<file path="config.mk">
export PLATFORM = asap7
export DESIGN_NAME = inference_monitor
export DESIGN_NICKNAME = d
export VERILOG_FILES = /design/src/rtl/inference_monitor.sv
export SDC_FILE = /design/constraint.sdc
export NUM_CORES = 1
export LEC_CHECK = 0
export BUFFER_PORTS_ARGS = -buffer_cell BUFx4_ASAP7_75t_R
export CORE_ASPECT_RATIO = 0.7
export CORE_MARGIN = 2
export CORE_UTILIZATION = 30
export CORNER = BC
export CTS_BUF_LIST = BUFx4_ASAP7_75t_R
export CTS_CLUSTER_SIZE = 30
export DETAILED_ROUTE_END_ITERATION = 10
export PLACE_DENSITY_LB_ADDON = 0.08
export RECOVER_POWER = 25
export SETUP_SLACK_MARGIN = 40.0
export SYNTH_ARGS = -nofsm -noshare
export SYNTH_HDL_FRONTEND = slang
export SYNTH_SLANG_ARGS = --single-unit
</file>
<file path="constraint.sdc">
# times in ps, capacitances in fF
create_clock -name clk_i -period 480 [get_ports clk_i]
set_input_delay 72 -clock clk_i [delete_from_list [all_inputs] [get_ports clk_i]]
set_output_delay 72 -clock clk_i [all_outputs]
set_load 10 [all_outputs]
</file>
<file path="src/rtl/inference_monitor.sv">
// Memory-mapped run monitor for MLP inference: counts images and correct predictions,
// times the run with a 64-bit cycle counter and flags exit, overflow or timeout.
module inference_monitor #(
  parameter int unsigned       DWidth        = 32,
  parameter logic [DWidth-1:0] BaseAddr      = 32'h0200_4000,
  parameter int unsigned       NumOfTest     = 10,
  parameter logic [DWidth-1:0] ExitCode      = 32'd99999,
  parameter logic [31:0]       TimeoutCycles = 32'hFFFF_FFFF
) (
  input  logic              clk_i,
  input  logic              rst_i,
  input  logic              req_i,
  input  logic              write_i,
  input  logic [DWidth-1:0] addr_i,
  input  logic [DWidth-1:0] wdata_i,
  output logic              ready_o,
  output logic [DWidth-1:0] rdata_o,
  output logic              done_o,
  output logic              error_o,
  output logic [DWidth-1:0] correct_cnt_o,
  output logic [DWidth-1:0] img_cnt_o
);

  typedef enum logic [1:0] {StIdle = 2'd0, StRun = 2'd1, StDone = 2'd2, StErr = 2'd3} state_e;

  localparam logic [5:0] OffCtrl    = 6'h00;
  localparam logic [5:0] OffLabel   = 6'h04;
  localparam logic [5:0] OffPred    = 6'h08;
  localparam logic [5:0] OffExit    = 6'h0C;
  localparam logic [5:0] OffCorrect = 6'h10;
  localparam logic [5:0] OffImgCnt  = 6'h14;
  localparam logic [5:0] OffCycLo   = 6'h18;
  localparam logic [5:0] OffCycHi   = 6'h1C;
  localparam logic [5:0] OffStatus  = 6'h20;

  state_e            state_q, state_d;
  logic              ready_q, acc_wr_q;
  logic [5:0]        acc_off_q;
  logic [DWidth-1:0] acc_wdata_q;
  logic [DWidth-1:0] label_q, pred_q, correct_q, img_q;
  logic [63:0]       cyc_q;
  logic [31:0]       cyc_hi_snap_q;

  logic hit, accept, wr_en, start, commit, overflow, exit_hit, timeout;

  assign hit    = (addr_i[DWidth-1:6] == BaseAddr[DWidth-1:6]);
  assign accept = req_i & hit & ~ready_q;

  // Writes are applied on the edge that closes the ready_o cycle.
  assign wr_en    = ready_q & acc_wr_q;
  assign start    = wr_en & (acc_off_q == OffCtrl) & acc_wdata_q[0];
  assign commit   = wr_en & (acc_off_q == OffPred) & (state_q == StRun);
  assign overflow = commit & (img_q == DWidth'(NumOfTest));
  assign exit_hit = wr_en & (acc_off_q == OffExit) & (acc_wdata_q == ExitCode) &
                    (state_q == StRun);
  assign timeout  = (state_q == StRun) & (TimeoutCycles != 32'd0) &
                    (cyc_q == 64'(TimeoutCycles));

  always_ff @(posedge clk_i) begin
    if (rst_i) begin
      ready_q     <= 1'b0;
      acc_wr_q    <= 1'b0;
      acc_off_q   <= '0;
      acc_wdata_q <= '0;
    end else begin
      ready_q <= accept;
      if (accept) begin
        acc_wr_q    <= write_i;
        acc_off_q   <= addr_i[5:0];
        acc_wdata_q <= wdata_i;
      end
    end
  end

  always_ff @(posedge clk_i) begin
    if (rst_i) begin
      state_q <= StIdle;
    end else begin
      state_q <= state_d;
    end
  end

  always_comb begin
    state_d = state_q;
    unique case (state_q)
      StIdle:        if (start) state_d = StRun;
      StRun: begin
        if (start)                    state_d = StRun;
        else if (overflow || timeout) state_d = StErr;
        else if (exit_hit)            state_d = StDone;
      end
      StDone, StErr: if (start) state_d = StRun;
      default:       state_d = StIdle;
    endcase
  end

  always_comb begin
    done_o  = (state_q == StDone);
    error_o = (state_q == StErr);
  end

  always_ff @(posedge clk_i) begin
    if (rst_i) begin
      label_q       <= '0;
      pred_q        <= '0;
      correct_q     <= '0;
      img_q         <= '0;
      cyc_q         <= '0;
      cyc_hi_snap_q <= '0;
    end else begin
      if (start) begin
        label_q   <= '0;
        correct_q <= '0;
        img_q     <= '0;
        cyc_q     <= '0;
      end else begin
        if (wr_en && acc_off_q == OffLabel) label_q <= acc_wdata_q;
        if (wr_en && acc_off_q == OffPred)  pred_q  <= acc_wdata_q;
        // Counts only move while the run stays live; the failing commit is not counted.
        if (commit && state_d == StRun) begin
          img_q <= img_q + 1'b1;
          if (acc_wdata_q == label_q) correct_q <= correct_q + 1'b1;
        end
        if (state_q == StRun && state_d == StRun) cyc_q <= cyc_q + 64'd1;
      end
      if (ready_q && !acc_wr_q && acc_off_q == OffCycLo) cyc_hi_snap_q <= cyc_q[63:32];
    end
  end

  always_comb begin
    rdata_o = '0;
    if (ready_q && !acc_wr_q) begin
      case (acc_off_q)
        OffCtrl:    rdata_o = DWidth'(state_q);
        OffLabel:   rdata_o = label_q;
        OffPred:    rdata_o = pred_q;
        OffCorrect: rdata_o = correct_q;
        OffImgCnt:  rdata_o = img_q;
        OffCycLo:   rdata_o = DWidth'(cyc_q[31:0]);
        OffCycHi:   rdata_o = DWidth'(cyc_hi_snap_q);
        OffStatus:  rdata_o = DWidth'({error_o, done_o, state_q});
        default:    rdata_o = '0;
      endcase
    end
  end

  assign ready_o       = ready_q;
  assign correct_cnt_o = correct_q;
  assign img_cnt_o     = img_q;

endmodule

</file>
# [Word level (Yosys, flattened, before mapping)]
# Index checks and enable logic that the tools add are counted.
[totals] reg_bits=266 latchBits=0 mem_bits_rw=0 romBits=0 input_bits=68 word_cells=66 mem_count=0
[classes] add_sub_neg=3 n_mul=0 div_mod_pow=0 order_cmp=0 n_eq_ne=17 shifts=0 mux=7 n_bitwise=14 reduce_logical=14
[op_table] cell="32-bit case mux with 8 select lines" n=1
[op_table] cell="32-bit by 1-bit adder with 32-bit output, second input constant" n=2
[op_table] cell="64-bit by 1-bit adder with 64-bit output, second input constant" n=1
[op_table] cell="64-bit by 32-bit == test with 1-bit output, second input constant" n=1
[op_table] cell="32-bit by 17-bit == test with 1-bit output, second input constant" n=1
[op_table] cell="32-bit == test" n=1
[op_table] cell="32-bit by 4-bit == test with 1-bit output, second input constant" n=1
[op_table] cell="32-bit 2-to-1 mux" n=1
[op_table] cell="26-bit by 20-bit == test with 1-bit output, second input constant" n=1
[op_table] cell="6-bit by 5-bit == test with 1-bit output, second input constant" n=4
[op_table] cell="1-bit bitwise AND" n=12
[op_table] cell="6-bit by 4-bit == test with 1-bit output, second input constant" n=2
[op_table] cell="2-bit 2-to-1 mux" n=4
[op_table] cell="6-bit by 3-bit == test with 1-bit output, second input constant" n=1
[op_table] cell="6-bit == test, second input constant" n=1
[op_table] cell="1-bit logical AND" n=6
[op_table] cell="6-bit zero test" n=1
[op_table] cell="2-bit by 1-bit == test with 1-bit output, second input constant" n=2
[op_table] cell="2-bit == test, second input constant" n=2
[op_table] cell="2-bit case mux with 2 select lines" n=1
[op_table] cell="2-bit AND reduction" n=2
[op_table] cell="3-bit OR reduction" n=1
[op_table] cell="2-bit zero test" n=1
[op_table] cell="1-bit NOT" n=2
[op_table] cell="other kinds (3)" n=3

# [Longest topological paths before layout]
[logic_depth] ltp_word=11 depth_mapped=11 depth_no_buf=8

# [Worst setup path after synthesis]
# No wires, ideal clock.
[synth_timing] kind="register -> register" from="register cyc_q[25]" to="register cyc_q[55]" arrival_ps=289.3 setup_slack_ps=175.7 stages_incl_launch_ff=10 n_path_buf=1 cell_sequence="DFFHQNx1 -> OR4x2 -> OR5x1 -> OR5x1 -> OR3x1 -> OR4x1 -> OR4x1 -> BUFx6f -> OR3x1 -> AOI21x1"
[synth_via] elab_chain_cells=8 word_cells_on_any_way=9
[synth_rtl] item="start: declaration" line_no="41" source="logic [63:0] cyc_q;"
[synth_rtl] item="start signal: assignment" line_no="124" source="if (state_q == StRun && state_d == StRun) cyc_q <= cyc_q + 64'd1;"
[synth_rtl] item="64-bit by 32-bit == test with 1-bit output" line_no="57" source="(cyc_q == 64'(TimeoutCycles));"
[synth_rtl] item="1-bit bitwise AND" line_no="56" source="assign timeout = (state_q == StRun) & (TimeoutCycles != 32'd0) &"
[synth_rtl] item="1-bit logical OR" line_no="89" source="else if (overflow || timeout) state_d = StErr;"
[synth_rtl] item="2-bit 2-to-1 mux" line_no="89"
[synth_rtl] item="2-bit 2-to-1 mux" line_no="88" source="if (start) state_d = StRun;"
[synth_rtl] item="2-bit case mux with 2 select lines" line_no="85" source="unique case (state_q)"
[synth_rtl] item="2-bit by 1-bit == test with 1-bit output" line_no="124"
[synth_rtl] item="1-bit logical AND" line_no="124"
# Parallel ways exist; a longest one is shown, timed or not.
# A chain may end at the register's enable or synchronous reset.

# [Worst setup path in the final report]
[layout_timing] from="register acc_off_q[5]" to="output rdata_o[28]"
[layout_via] elab_chain_cells=3 word_cells_on_any_way=10
[layout_rtl] item="start: declaration" line_no="38" source="logic [5:0] acc_off_q;"
[layout_rtl] item="start signal: assignment" line_no="69" source="acc_off_q <= addr_i[5:0];"
[layout_rtl] item="6-bit == test, or another cell as far along" line_no="133" source="case (acc_off_q)"
[layout_rtl] item="32-bit case mux with 8 select lines (*)" line_no="133"
[layout_rtl] item="32-bit 2-to-1 mux (*)" line_no="132" source="if (ready_q && !acc_wr_q) begin"
[layout_rtl] item="end: declaration" line_no="17" source="output logic [DWidth-1:0] rdata_o,"
# Every way passes the cells marked *; elsewhere a longest branch is shown, timed or not.

==> impl_metrics.tcl <==
set metrics [dict create \
    switchingPower_uw 336 \
    clock_skew_ps 4.93 \
    start_util_pct 30.6 \
    ff2ff_path_depth 8 \
    clkPwrFrac_pct 42.7 \
    p_int_uw 1190 \
    tns_ps 0 \
    holdBufCountCts 0 \
    final_area_um2 224 \
    ys.flop_type "DFFHQNx1" \
    peakVddDrop_mv 1.54 \
    h-tree-depth 2 \
    multi_input_area_um2 109 \
    hold_class "input port to flip-flop" \
    hold_start "rst_i" \
    hpwl_um 5130 \
    fp.coreArea_um2 660 \
    cap_violations 0 \
    worstPathMaxFanout 25 \
    routedWlPerCell_um 3.63 \
    grt_pass1_wl_um 9520 \
    vias 16100 \
    cts_buffers 47 \
    dieArea_um2 900 \
    fp.dieW_um 35.0 \
    wl_m3_um 2750 \
    tritoncts "done" \
    first_global_vias 13700 \
    whs_ps 10.3 \
    regArea_um2 77.6 \
    slew_viol_final 0 \
    initialDrtViolationCount 401 \
    pin_count 167 \
    dp_slack_ps 98.0 \
    combPwrFrac_pct 2.6 \
    worstSetupPathType "flip-flop to primary output" \
    setup_viol 0 \
    synth_nets 1600 \
    n_fill_cell 3210 \
    endpoint_kind "primary output" \
    clkTransAtPathRegs_ps 13 \
    fmax_mhz 2290 \
    dp_cells 1804 \
    r2r_slack_ps 103 \
    syn_avg_cell_area_um2 0.132 \
    gp_congestion 0.585 \
    rsz0062_at_grt "false" \
    synth-seq-area-share_pct 38.4 \
    cellLeakagePower_uw 0.149 \
    reg2reg_to "cyc_q[35]" \
    synth_seq_cells 266 \
    holdPathStages 2 \
    clockRootBuffer "BUFx4" \
    num_rows 79 \
    ant_nets 0 \
    wl_m2_um 3110 \
    clock_latency_ps 76 \
    cts_sinks 266 \
    m4_length_um 706 \
    ys_types 41 \
    synth_cells 1532 \
    drt_wl_total_um 6830 \
    overflow 0 \
    die_h_um 25.7 \
    io_buffers 166 \
    syn_to_final_growth_pct 11.1 \
    route.detailed.drc 0 \
    cp-start-kind "flip-flop" \
    netlist_area_um2 202 \
    timing.final.crit_share_pct 90.9 \
    arrival_ps 364 \
    async_flop_share_pct 0 \
    ys_warn_count 1 \
    reg2reg_from "cyc_q[25]" \
    layout.cells.most_common "DFFHQNx1" \
    tightest_slew_ps 276 \
    globalRouteTotalUtil_pct 8.72 \
    slew_headroom_pct 13.7 \
    switching_share_pct 22.0 \
    final_cell_mix "DFFHQNx1, BUFx4, NAND2x1, OA211x2, INVx1" \
    fin_crit_ps 436 \
    power_density_nw_per_um2 6800 \
    firstDrtPassIters 4 \
    placed_area_um2 218 \
    num_antenna_cells 0 \
    clk_path_buf_depth 3 \
    finalNonFillerCells 1882 \
    via_per_inst 8.54 \
    hold_end "ready_o" \
    drive_above_1_share_pct 38.5 \
    cp.required_ps 408 \
    setup_ws_ps 43.9 \
    timing_hold_violations_final 0 \
    layout.nets 1730 \
    p_seq_share_pct 54.7 \
    status "completed" \
    grt_max_degree 105 \
]
-- registers in the layout, indices dropped and copies added, names as in the netlist, 2 cells and up --
signal         flops
acc_wdata_q       32
state_q            2
cyc_hi_snap_q     32
pred_q            32
correct_cnt_o     32
acc_off_q          6
cyc_q             64
label_q           32
img_cnt_o         32
-- worst max-delay path, stage by stage, from the launching register on --
cell and delay, ps:
DFFHQNx1 55, INVx1 18, OR4x1 55, OR2x4 51
OA22x2 33, AND3x1 17, NOR2x1 8, BUFx4 27
-- metrics by stage --
| step | power [µW] | utilization (%) |
|---|---|---|
| 2_1_floorplan | 881 | - |
| 5_1_grt | 1570 | 34.0 |
| 4_1_cts | 1540 | 34.2 |
| 3_3_place_gp | 902 | 33.1 |
| 6_report | 1530 | 34.0 |
| 3_5_place_dp | 903 | 33.1 |
-- how the worst max path moves through the flow --
stage,startpoint,endpoint,slack [ps],cells past startpoint
finish,acc_off_q[5],rdata_o[28],44,7
global route,acc_off_q[5],rdata_o[28],27,7
CTS,acc_off_q[5],rdata_o[18],41,7
detailed placement,acc_off_q[2],cyc_q[27],98,8
global placement,acc_off_q[3],rdata_o[20],97,8
floorplan,cyc_q[25],cyc_q[55],176,9
-- cell usage after synthesis (3+ instances only) --
cell	number	area share [%]
AND2x2	29	1.3
OA33x2	11	0.79
AOI22x1	4	0.29
OR3x2	4	0.20
XOR2x2	3	0.24
NOR3x1	9	0.71
AND4x1	36	1.8
AND5x1	14	0.81
BUFx6f	3	0.22
BUFx2	100	3.6
INVx1	152	3.3
OA211x2	159	9.2
AOI211x1	8	0.69
AOI21x1	15	0.87
OR4x1	56	2.8
OAI22x1	16	1.2
OR5x1	27	1.6
OA22x2	69	5.0
OA21x2	18	0.91
OA31x2	3	0.32
OAI21x1	48	2.8
NAND2x1	169	7.3
AND3x1	85	3.7
OR4x2	4	0.23
AO21x1	11	0.48
OR3x1	73	3.2
BUFx3	5	0.22
DFFHQNx1	266	38
OR2x2	26	1.1
XNOR2x2	45	3.6
NOR2x1	50	2.2
NAND3x1	3	0.24
-- layout make-up --
type | instances | area share, %
clock buffers | 68 | 3.09
clock inverters | 3 | 0.0909
well taps | 198 | 2.57
repair buffers | 191 | 7.94
inverters | 152 | 2.98
flip-flops and latches | 266 | 34.6
multi-input cells | 1004 | 48.8
-- what timing repair did --
item                                    CTS  global route
pin swaps                                 0             1
gates cloned                              0             0
setup buffers                             0             7
gates resized for setup                   7             3
endpoints found under the setup margin   32            31
-- cells by family after synthesis --
family,synth area share [%]
AND/OR/NAND/NOR,27.4
AO/OA/AOI/OAI,22.9
flip-flops,38.4
buffers and inverters,7.48
XOR/XNOR,3.81
-- power by group through the flow --
| stage | clock network, µW | registers (µW) | logic, µW |
|---|---|---|---|
| after detailed placement | 0 | 863 | 39.5 |
| after CTS | 660 | 835 | 39.5 |
| after global placement | 0 | 863 | 39.4 |
| after global routing | 693 | 835 | 40.9 |
| after floorplan | 0 | 863 | 17.5 |
| final | 653 | 835 | 39.0 |
-- routing by layer --
metal	global-route usage (%)	vias up	part of all wire, %
M7	0	-	0
M6	0	0	0
M5	2.47	0	3.9
M4	3.54	195	10
M3	14.2	1014	40
M2	22.9	9093	46
M1	-	5775	-
Note: power is estimated with default switching activity, not from simulation.
